==> src/rtl/lsu_pkg.sv <==
// Shared encodings and helpers for the byte-serial load/store unit.
package lsu_pkg;

    localparam logic [1:0] SZ_B = 2'b00;
    localparam logic [1:0] SZ_H = 2'b01;
    localparam logic [1:0] SZ_W = 2'b10;
    localparam logic [1:0] SZ_D = 2'b11;

    typedef enum logic [1:0] {
        IDLE   = 2'b00,
        ACCESS = 2'b01,
        DONE   = 2'b10
    } lsu_state_e;

    // Number of bytes moved by an access of the given size.
    function automatic logic [3:0] bytes_of(input logic [1:0] size);
        bytes_of = 4'd1 << size;
    endfunction

    function automatic logic [7:0] byte_sel(input logic [63:0] data, input logic [2:0] idx);
        byte_sel = data[{idx, 3'b000} +: 8];
    endfunction

endpackage

==> src/rtl/load_store_unit_if.sv <==
// Request/response handshake between the MEM stage and the load/store unit.
interface load_store_unit_if #(
    parameter int ADDR_W = 64
);
    logic              req_valid;
    logic              req_ready;
    logic              req_write;
    logic [1:0]        req_size;
    logic              req_unsigned;
    logic [ADDR_W-1:0] req_addr;
    logic [63:0]       req_wdata;
    logic              resp_valid;
    logic              resp_err;
    logic [63:0]       resp_rdata;

    modport master (
        output req_valid, req_write, req_size, req_unsigned, req_addr, req_wdata,
        input  req_ready, resp_valid, resp_err, resp_rdata
    );

    modport slave (
        input  req_valid, req_write, req_size, req_unsigned, req_addr, req_wdata,
        output req_ready, resp_valid, resp_err, resp_rdata
    );
endinterface

==> src/rtl/load_extend.sv <==
// Sign/zero extension of an assembled little-endian load value to 64 bits.
module load_extend
    import lsu_pkg::*;
(
    input  logic [63:0] raw,
    input  logic [1:0]  size,
    input  logic        is_unsigned,
    output logic [63:0] ext
);

    // Replicate or clear the bits above the loaded width.
    always_comb begin
        ext = raw;
        case (size)
            SZ_B:    ext = is_unsigned ? {56'd0, raw[7:0]}  : {{56{raw[7]}},  raw[7:0]};
            SZ_H:    ext = is_unsigned ? {48'd0, raw[15:0]} : {{48{raw[15]}}, raw[15:0]};
            SZ_W:    ext = is_unsigned ? {32'd0, raw[31:0]} : {{32{raw[31]}}, raw[31:0]};
            SZ_D:    ext = raw;
            default: ext = raw;
        endcase
    end

endmodule

==> src/rtl/load_store_unit.sv <==
// Serializes one pipeline load/store into per-byte data memory accesses,
// little-endian, one byte per cycle, with alignment and range rejection.
module load_store_unit
    import lsu_pkg::*;
#(
    parameter int MEM_BYTES = 64,
    parameter int ADDR_W    = 64
)(
    input  logic              clk,
    input  logic              reset,
    load_store_unit_if.slave  bus,
    output logic [ADDR_W-1:0] mem_addr,
    output logic [7:0]        mem_wdata,
    output logic              mem_we,
    output logic              mem_re,
    input  logic [7:0]        mem_rdata
);

    localparam logic [ADDR_W:0] MEM_LIMIT = (ADDR_W+1)'(MEM_BYTES);

    lsu_state_e        state_r;
    logic [2:0]        idx_r;
    logic              write_r;
    logic [1:0]        size_r;
    logic              unsigned_r;
    logic [63:0]       wdata_r;
    logic [63:0]       asm_r;

    logic              ready_r;
    logic              resp_valid_r;
    logic              resp_err_r;
    logic [63:0]       resp_rdata_r;
    logic [ADDR_W-1:0] mem_addr_r;
    logic [7:0]        mem_wdata_r;
    logic              mem_we_r;
    logic              mem_re_r;

    logic [3:0]        n_s;
    logic [ADDR_W:0]   last_addr_s;
    logic              misalign_s;
    logic              out_of_range_s;
    logic              last_s;
    logic [2:0]        idx_next_s;
    logic [63:0]       asm_next_s;
    logic [63:0]       ext_s;

    // The last byte address is formed one bit wider so addresses near the top cannot wrap.
    assign n_s            = bytes_of(bus.req_size);
    assign last_addr_s    = {1'b0, bus.req_addr} + {{(ADDR_W-3){1'b0}}, n_s}
                          - {{ADDR_W{1'b0}}, 1'b1};
    assign misalign_s     = (bus.req_addr[2:0] & (n_s[2:0] - 3'd1)) != 3'd0;
    assign out_of_range_s = last_addr_s >= MEM_LIMIT;
    assign last_s         = ({1'b0, idx_r} == (bytes_of(size_r) - 4'd1));
    assign idx_next_s     = idx_r + 3'd1;

    // Merge the byte being read this cycle so the final byte is visible to the extender.
    always_comb begin
        asm_next_s = asm_r;
        if (state_r == ACCESS && !write_r) begin
            asm_next_s[{idx_r, 3'b000} +: 8] = mem_rdata;
        end else begin
            asm_next_s = asm_r;
        end
    end

    load_extend u_extend (
        .raw         (asm_next_s),
        .size        (size_r),
        .is_unsigned (unsigned_r),
        .ext         (ext_s)
    );

    // Request sequencer: all outputs are registered and driven from this block.
    always_ff @(posedge clk or posedge reset) begin
        if (reset) begin
            state_r      <= IDLE;
            idx_r        <= 3'd0;
            write_r      <= 1'b0;
            size_r       <= 2'b00;
            unsigned_r   <= 1'b0;
            wdata_r      <= 64'd0;
            asm_r        <= 64'd0;
            ready_r      <= 1'b1;
            resp_valid_r <= 1'b0;
            resp_err_r   <= 1'b0;
            resp_rdata_r <= 64'd0;
            mem_addr_r   <= {ADDR_W{1'b0}};
            mem_wdata_r  <= 8'd0;
            mem_we_r     <= 1'b0;
            mem_re_r     <= 1'b0;
        end else begin
            case (state_r)
                IDLE: begin
                    resp_valid_r <= 1'b0;
                    resp_err_r   <= 1'b0;
                    resp_rdata_r <= 64'd0;
                    if (bus.req_valid) begin
                        write_r    <= bus.req_write;
                        size_r     <= bus.req_size;
                        unsigned_r <= bus.req_unsigned;
                        wdata_r    <= bus.req_wdata;
                        asm_r      <= 64'd0;
                        idx_r      <= 3'd0;
                        ready_r    <= 1'b0;
                        mem_addr_r <= bus.req_addr;
                        if (misalign_s || out_of_range_s) begin
                            state_r      <= DONE;
                            resp_valid_r <= 1'b1;
                            resp_err_r   <= 1'b1;
                        end else begin
                            state_r     <= ACCESS;
                            mem_we_r    <= bus.req_write;
                            mem_re_r    <= !bus.req_write;
                            mem_wdata_r <= bus.req_write ? bus.req_wdata[7:0] : 8'd0;
                        end
                    end else begin
                        ready_r <= 1'b1;
                    end
                end
                ACCESS: begin
                    asm_r <= asm_next_s;
                    if (last_s) begin
                        state_r      <= DONE;
                        mem_we_r     <= 1'b0;
                        mem_re_r     <= 1'b0;
                        mem_addr_r   <= {ADDR_W{1'b0}};
                        mem_wdata_r  <= 8'd0;
                        resp_valid_r <= 1'b1;
                        resp_err_r   <= 1'b0;
                        resp_rdata_r <= write_r ? 64'd0 : ext_s;
                    end else begin
                        idx_r       <= idx_next_s;
                        mem_addr_r  <= mem_addr_r + {{(ADDR_W-1){1'b0}}, 1'b1};
                        mem_wdata_r <= write_r ? byte_sel(wdata_r, idx_next_s) : 8'd0;
                    end
                end
                DONE: begin
                    state_r      <= IDLE;
                    idx_r        <= 3'd0;
                    ready_r      <= 1'b1;
                    resp_valid_r <= 1'b0;
                    resp_err_r   <= 1'b0;
                    resp_rdata_r <= 64'd0;
                    mem_addr_r   <= {ADDR_W{1'b0}};
                end
                default: begin
                    state_r      <= IDLE;
                    idx_r        <= 3'd0;
                    ready_r      <= 1'b1;
                    resp_valid_r <= 1'b0;
                    resp_err_r   <= 1'b0;
                    resp_rdata_r <= 64'd0;
                    mem_addr_r   <= {ADDR_W{1'b0}};
                    mem_wdata_r  <= 8'd0;
                    mem_we_r     <= 1'b0;
                    mem_re_r     <= 1'b0;
                end
            endcase
        end
    end

    assign bus.req_ready  = ready_r;
    assign bus.resp_valid = resp_valid_r;
    assign bus.resp_err   = resp_err_r;
    assign bus.resp_rdata = resp_rdata_r;
    assign mem_addr       = mem_addr_r;
    assign mem_wdata      = mem_wdata_r;
    assign mem_we         = mem_we_r;
    assign mem_re         = mem_re_r;

endmodule

==> src/flat_wrapper.sv <==
// flat-port wrapper written by rule: the top's interface ports become plain ports
module load_store_unit_flat import lsu_pkg::*;
#(
    parameter int MEM_BYTES = 64,
    parameter int ADDR_W    = 64
)
  (clk, reset, mem_addr, mem_wdata, mem_we, mem_re, mem_rdata, bus_req_valid, bus_req_write, bus_req_size, bus_req_unsigned, bus_req_addr, bus_req_wdata, bus_req_ready, bus_resp_valid, bus_resp_err, bus_resp_rdata);
  load_store_unit_if #(.ADDR_W(ADDR_W)) bus_i ();
  input  logic clk;
  input  logic reset;
  output logic [ADDR_W-1:0] mem_addr;
  output logic [7:0] mem_wdata;
  output logic mem_we;
  output logic mem_re;
  input  logic [7:0] mem_rdata;
  input wire logic [$bits(bus_i.req_valid)-1:0] bus_req_valid;
  input wire logic [$bits(bus_i.req_write)-1:0] bus_req_write;
  input wire logic [$bits(bus_i.req_size)-1:0] bus_req_size;
  input wire logic [$bits(bus_i.req_unsigned)-1:0] bus_req_unsigned;
  input wire logic [$bits(bus_i.req_addr)-1:0] bus_req_addr;
  input wire logic [$bits(bus_i.req_wdata)-1:0] bus_req_wdata;
  output wire logic [$bits(bus_i.req_ready)-1:0] bus_req_ready;
  output wire logic [$bits(bus_i.resp_valid)-1:0] bus_resp_valid;
  output wire logic [$bits(bus_i.resp_err)-1:0] bus_resp_err;
  output wire logic [$bits(bus_i.resp_rdata)-1:0] bus_resp_rdata;
  assign bus_i.req_valid = bus_req_valid;
  assign bus_i.req_write = bus_req_write;
  assign bus_i.req_size = bus_req_size;
  assign bus_i.req_unsigned = bus_req_unsigned;
  assign bus_i.req_addr = bus_req_addr;
  assign bus_i.req_wdata = bus_req_wdata;
  assign bus_req_ready = bus_i.req_ready;
  assign bus_resp_valid = bus_i.resp_valid;
  assign bus_resp_err = bus_i.resp_err;
  assign bus_resp_rdata = bus_i.resp_rdata;
  load_store_unit #(.MEM_BYTES(MEM_BYTES), .ADDR_W(ADDR_W)) u_core (.clk(clk), .reset(reset), .bus(bus_i), .mem_addr(mem_addr), .mem_wdata(mem_wdata), .mem_we(mem_we), .mem_re(mem_re), .mem_rdata(mem_rdata));
endmodule
==> config.mk <==
export PLATFORM = ihp-sg13g2
export DESIGN_NAME = load_store_unit_flat
export DESIGN_NICKNAME = d
export VERILOG_FILES = /design/src/rtl/lsu_pkg.sv /design/src/rtl/load_store_unit_if.sv /design/src/rtl/load_extend.sv /design/src/rtl/load_store_unit.sv /design/src/flat_wrapper.sv
export SDC_FILE = /design/constraint.sdc
export NUM_CORES = 1
export LEC_CHECK = 0
export BUFFER_PORTS_ARGS = -buffer_cell sg13g2_buf_2
export CAP_MARGIN = 20
export CORE_MARGIN = 24
export CORE_UTILIZATION = 30
export DETAILED_ROUTE_END_ITERATION = 16
export SYNTH_ARGS = -nofsm -noshare
export SYNTH_HDL_FRONTEND = slang
export SYNTH_SLANG_ARGS = --single-unit
==> constraint.sdc <==
create_clock -name clk -period 7.4 [get_ports clk]
set_clock_uncertainty 0.1 [all_clocks]
set_input_delay 0.74 -clock clk [delete_from_list [all_inputs] [get_ports clk]]
set_output_delay 0.74 -clock clk [all_outputs]
set_load 0.05 [all_outputs]
# Word level (Yosys, flattened, before mapping)
# Index checks and enable logic that the tools add are counted.
dict set report word_totals {
  word_cells 95
  ff_bits 278
  input_bits 143
  out_inout_bits 141
}
dict set report op_classes {
  n_mux 41
  reduce_logical 14
  n_lt_le_gt_ge 1
  addsub 7
  bitwise 2
  shifts 5
  eq_ne 10
}
# operator n
set op_table {}
lappend op_table {{two-way mux 64 bit} 10}
lappend op_table {{case mux 64 bit (2 select lines)} 2}
lappend op_table {{case mux 64 bit (4 select lines)} 1}
lappend op_table {{adder 64 x 4 -> 65 bit} 1}
lappend op_table {{greater-or-equal comparator 65 x 7 -> 1 bit (second input constant)} 1}
lappend op_table {{subtractor 65 x 1 -> 65 bit (second input constant)} 1}
lappend op_table {{adder 64 x 1 -> 64 bit (second input constant)} 1}
lappend op_table {{bitwise mux 64 bit} 1}
lappend op_table {{variable shift 8 x 8 -> 64 bit (first input constant)} 1}
lappend op_table {{variable part select 64 x 7 -> 8 bit} 1}
lappend op_table {{variable part select 8 x 8 -> 64 bit} 1}
lappend op_table {{two-way mux 8 bit} 5}
lappend op_table {{case mux 8 bit (3 select lines)} 1}
lappend op_table {{two-way mux 1 bit} 9}
lappend op_table {{negator 6 -> 8 bit} 1}
lappend op_table {{AND reduction 2 bit} 4}
lappend op_table {{left shift 1 x 2 -> 4 bit (first input constant)} 2}
lappend op_table {{equality test 2 bit (second input constant)} 3}
lappend op_table {{two-way mux 2 bit} 3}
lappend op_table {{two-way mux 3 bit} 2}
lappend op_table {{inequality test 2 bit (second input constant)} 3}
lappend op_table {{case mux 1 bit (2 select lines)} 3}
lappend op_table {{case mux 1 bit (3 select lines)} 2}
lappend op_table {{case mux 3 bit (2 select lines)} 1}
lappend op_table {{other kinds (17)} 20}

# Logic depth before layout (Yosys ltp)
dict set report logic_depth {
  ltp_word 9
  mapped_depth 18
  ltp_nobuf 11
}

# Modules after synthesis
# Synthesis repeated with hierarchy kept, for this count alone.
dict set report hier_totals {
  hier_cells 2314
  hier_area_um2 34246.8
}
# mod cells_each instances seq_area_each_um2 area_per_inst_um2
set by_module_without_submodules {}
lappend by_module_without_submodules {load_store_unit 2183 1 13618.9 32989.4}
lappend by_module_without_submodules {load_extend 131 1 0.0 1257.4}

# Worst setup path before layout
# OpenSTA, ideal clock, no wires.
dict set report synth_path {
  path_kind {input port to flip-flop}
  start {input bus_req_addr[6]}
  end {register u_core.mem_wdata_r[0] (netlist: u_core.mem_wdata[0])}
  path_buffers 7
  t_required_ps 7161
  stages 18
  setup_time_ps 139
  path_slack_ps 4468
  t_arrival_ps 2693
  path_cell_list {buf_8 -> buf_16 -> nand4_1 -> a21o_1 -> a221oi_1 -> buf_4 -> o21ai_1 -> buf_4 -> or4_1 -> buf_4 -> a21oi_2 -> and3_1 -> o21ai_1 -> or4_1 -> buf_4 -> or4_1 -> buf_4 -> a221oi_1}
}
dict set report synth_via {
  elab_chain_cells 6
}
# item line_no
set synth_rtl {}
lappend synth_rtl {{start, declared} flat_wrapper.sv:20} ;# input wire logic [$bits(bus_i.req_addr)-1:0] bus_req_addr;
lappend synth_rtl {{adder 64 x 4 -> 65 bit} load_store_unit.sv:49} ;# assign last_addr_s = {1'b0, bus.req_addr} + {{(ADDR_W-3){1'b0}}, n_s}
lappend synth_rtl {{subtractor 65 x 1 -> 65 bit} load_store_unit.sv:50} ;# - {{ADDR_W{1'b0}}, 1'b1};
lappend synth_rtl {{greater-or-equal comparator 65 x 7 -> 1 bit} load_store_unit.sv:52} ;# assign out_of_range_s = last_addr_s >= MEM_LIMIT;
lappend synth_rtl {{logical OR 1 bit} load_store_unit.sv:106} ;# if (misalign_s || out_of_range_s) begin
lappend synth_rtl {{inequality test 2 bit (no line)} --}
lappend synth_rtl {{AND reduction 3 bit (no line)} --}
lappend synth_rtl {{end signal, assigned} load_store_unit.sv:114} ;# mem_wdata_r <= bus.req_write ? bus.req_wdata[7:0] : 8'd0;
lappend synth_rtl {{end signal, assigned} load_store_unit.sv:134} ;# mem_wdata_r <= write_r ? byte_sel(wdata_r, idx_next_s) : 8'd0;
lappend synth_rtl {{end, declared} load_store_unit.sv:34} ;# logic [7:0] mem_wdata_r;
# No other way between the ends.
# A chain may end at the register's enable or synchronous reset.

# Worst setup path in the final report
dict set report layout_path {
  start {input bus_req_size[0]}
  end {register u_core.mem_wdata_r[1] (netlist: u_core.mem_wdata[1])}
}
dict set report layout_via {
  elab_chain_cells 7
  elab_cells_between_ends 10
  classes_between {add/sub: 3; order compare: 1; eq/ne: 1; shift: 1; bitwise: 1; reduce/logical: 3}
}
# item line_no
set layout_rtl {}
lappend layout_rtl {{start, declared} flat_wrapper.sv:18} ;# input wire logic [$bits(bus_i.req_size)-1:0] bus_req_size;
lappend layout_rtl {{left shift 1 x 2 -> 4 bit (*)} lsu_pkg.sv:17} ;# bytes_of = 4'd1 << size;
lappend layout_rtl {{adder 64 x 4 -> 65 bit or subtractor 3 x 1 -> 3 bit (tied branches)} {load_store_unit.sv:49, load_store_unit.sv:51}}
lappend layout_rtl {{subtractor 65 x 1 -> 65 bit or AND 3 bit (tied branches)} {load_store_unit.sv:50, load_store_unit.sv:51}}
lappend layout_rtl {{greater-or-equal comparator 65 x 7 -> 1 bit or nonzero test 3 bit (tied branches)} {load_store_unit.sv:52, load_store_unit.sv:51}}
lappend layout_rtl {{logical OR 1 bit (*)} load_store_unit.sv:106}
lappend layout_rtl {{inequality test 2 bit (no line) (*)} --}
lappend layout_rtl {{AND reduction 3 bit (no line) (*)} --}
# Every way passes the cells marked *; elsewhere a longest branch is shown, timed or not.

==> impl_metrics.tcl <==
set metrics [dict create \
    wl_metal2_mm 48.9 \
    max_slew_margin_pct 56.5 \
    clock_path_buffers 3 \
    worst-r2r-setup-slack_ps 4400 \
    first_iter_violations 1377 \
    grt_pass1_wl_mm 147 \
    reg2reg_from "u_core.size_r[1]$_DFFE_PP0P_" \
    tightest_slew_ps 1090 \
    synth_seq_cells 278 \
    critPathCaptureType "flop" \
    finalNonFillerCells 2684 \
    hold_violations 0 \
    synth_top_area_share_pct 38.1 \
    die-height_um 393 \
    min-delay-start "u_core.bus.resp_rdata[40]$_DFFE_PP0P_" \
    hold_buffers 0 \
    synth_cell_types 38 \
    path_class "input pin to flop" \
    core_um2 117000 \
    finalNetCount 2823 \
    grt.total_usage_pct 8.38 \
    syn_avg_cell_area_um2 14.5 \
    finalWorstPathRequiredPeriod_ps 3680 \
    place.gp.congestion 0.596 \
    fanout_violations 0 \
    syn-instance-count 2456 \
    ys_seq_area_share_pct 38.1 \
    crit_fanout 8 \
    outcome "complete, no violations" \
    metal3_length_mm 50.5 \
    cp-start-kind "input pin" \
    peakVddDrop_mv 2.35 \
    htree_levels 3 \
    numCtsBuffers 44 \
    cts_resized 0 \
    clkLatencyLatePin_ps 280 \
    cp.required_ps 7420 \
    rsz0062_at_grt "no" \
    min-delay-path-class "flop to flop" \
    synth_commonest_cells "dfrbpq_1, buf_1, nand2_1" \
    start_util_pct 30.5 \
    overflow 0 \
    post-cts-setup-buffers 0 \
    ys_top_cells_by_area "dfrbpq_1, mux2_1, o21ai_1" \
    finalSetupTns_ps 0 \
    dieArea_um2 154000 \
    netlist_area_um2 35700 \
    rows 90 \
    wl_per_cell_um 38.5 \
    ctsRootBufferMaster "buf_16" \
    route.vias.total 18800 \
    fmax_mhz 271 \
    clkSinkCount 278 \
    crit_path_start "bus_req_size[0]" \
    num_tap_cells 0 \
    via_per_inst 7.01 \
    cts_tree "built" \
    drc 0 \
    final_max_slew_viol_count 0 \
    synth_warnings 1 \
    powerDensity_nw_per_um2 108 \
    clk_pin_slew_ps 20 \
    syn_to_final_growth_pct 9.23 \
    first_pass_iters 5 \
    dieWidth_um 393 \
    layout_worst_path_cycle_share_pct 49.8 \
    hpwl_mm 84.7 \
    ant_nets 0 \
    numPortBuffers 283 \
    syn_nets 2599 \
    wl_metal4_mm 3.71 \
    synth_top_cell_by_area "dfrbpq_1" \
    synthFlopType "dfrbpq_1" \
    grt_pass1_vias 18600 \
    dp_cells 2634 \
    antenna_found_initial 0 \
    ios 284 \
    p_leak_nw 5070 \
    cp.arrival_ps 3710 \
    cap_violations 0 \
    setup_viol 0 \
    drive_gt1_share_pct 13.5 \
    diodes 0 \
    synthMostInstantiatedCell "dfrbpq_1" \
    grt_max_degree 9 \
    wl_mm 103 \
]
[final cells by class]
type | count | area [um^2]
multi-input combinational | 1685 | 18100
timing repair buffer | 517 | 4270
fill | 7705 | 78200
sequential | 278 | 13600
inverter | 154 | 838
clock buffer | 49 | 2220
clock inverter | 1 | 7.26
[kinds of logic after synthesis]
kind of cell	Yosys count	synth area share, %
buf+inv	493	11.3
flops	278	38.1
compound gates	628	18.0
simple gates	879	23.0
mux	148	8.42
xor+xnor	30	1.22
[routing by layer]
metal   share of wire (%)  track usage (%)  vias up
Metal1                  -                -     9279
Metal3                 49             14.8      580
Metal2                 47             19.0     8952
Metal4                3.6            0.103       15
Metal5               0.13                0        -
[stage by stage]
step / power, W / instance area, um^2 / utilization (%) / hold WS, ps / setup slack [ps]
after CTS: 0.00419 / 39000 / 33.3 / 184 / 3790
after global placement: 0.00274 / 36800 / 31.4 / 172 / 3570
after floorplan: 0.00260 / 35700 / - / 163 / 1660
after detailed placement: 0.00274 / 36800 / 31.4 / 177 / 3500
final: 0.00419 / 39000 / 33.3 / 179 / 3720
after global routing: 0.00431 / 39000 / 33.3 / 191 / 3520
[critical path: stages]
cell,delay (ps)
buf_2,60
buf_1,150
inv_1,110
a221oi_1,190
a22oi_1,270
a221oi_1,500
or4_1,280
nand2_1,80
xnor2_1,130
and4_1,180
nand4_1,430
or4_1,410
a221oi_1,180
[final timing paths]
kind / end / depth (start not counted)
max: u_core.mem_wdata[1]$_DFFE_PP0P_ / 13
min: u_core.bus.resp_rdata[40]$_DFFE_PP0P_ / 2
max reg2reg: u_core.mem_addr[63]$_DFFE_PP0P_ / 15
min reg2reg: u_core.bus.resp_rdata[40]$_DFFE_PP0P_ / 2
max in group asynchronous: u_core.mem_addr[20]$_DFFE_PP0P_ / 8
min in group asynchronous: u_core.bus.resp_rdata[50]$_DFFE_PP0P_ / 2
[layout by cell type, fill, tap and decap left out]
cell type / count
mux2_2: 1
mux4_1: 16
xnor2_1: 21
or3_1: 12
xor2_1: 9
a21o_1: 61
nor3_2: 9
nand2_1: 208
nor2b_1: 22
or4_1: 16
and2_1: 82
a221oi_1: 39
a21oi_1: 171
o21ai_1: 203
nand2_2: 4
dfrbpq_1: 278
inv_1: 154
inv_2: 1
a21oi_2: 3
buf_1: 234
buf_16: 49
a22oi_1: 151
and3_1: 28
nor2_1: 131
nor4_1: 49
nand3_1: 61
nor2b_2: 1
or2_1: 26
nor2_2: 4
nand3b_1: 13
nand4_1: 59
nand2b_1: 32
and4_1: 37
nor3_1: 79
buf_2: 283
mux2_1: 131
nor4_2: 6
[sequential cells by signal, indices dropped and copies added (netlist names)]
signal and count:
u_core.state_r 2, u_core.bus.req_ready 1, u_core.mem_re 1, u_core.write_r 1, u_core.mem_wdata 8, u_core.size_r 2, u_core.mem_we 1, u_core.bus.resp_err 1
u_core.asm_r 64, u_core.bus.resp_valid 1, u_core.bus.resp_rdata 64, u_core.unsigned_r 1, u_core.idx_r 3, u_core.wdata_r 64, u_core.mem_addr 64
[power by group]
part           internal, W  total [W]  switching, W
clock             0.000963    0.00146      0.000493
combinational     0.000179   0.000522      0.000343
sequential         0.00214    0.00221     0.0000659
No activity file was read; power rests on OpenSTA's default activity.
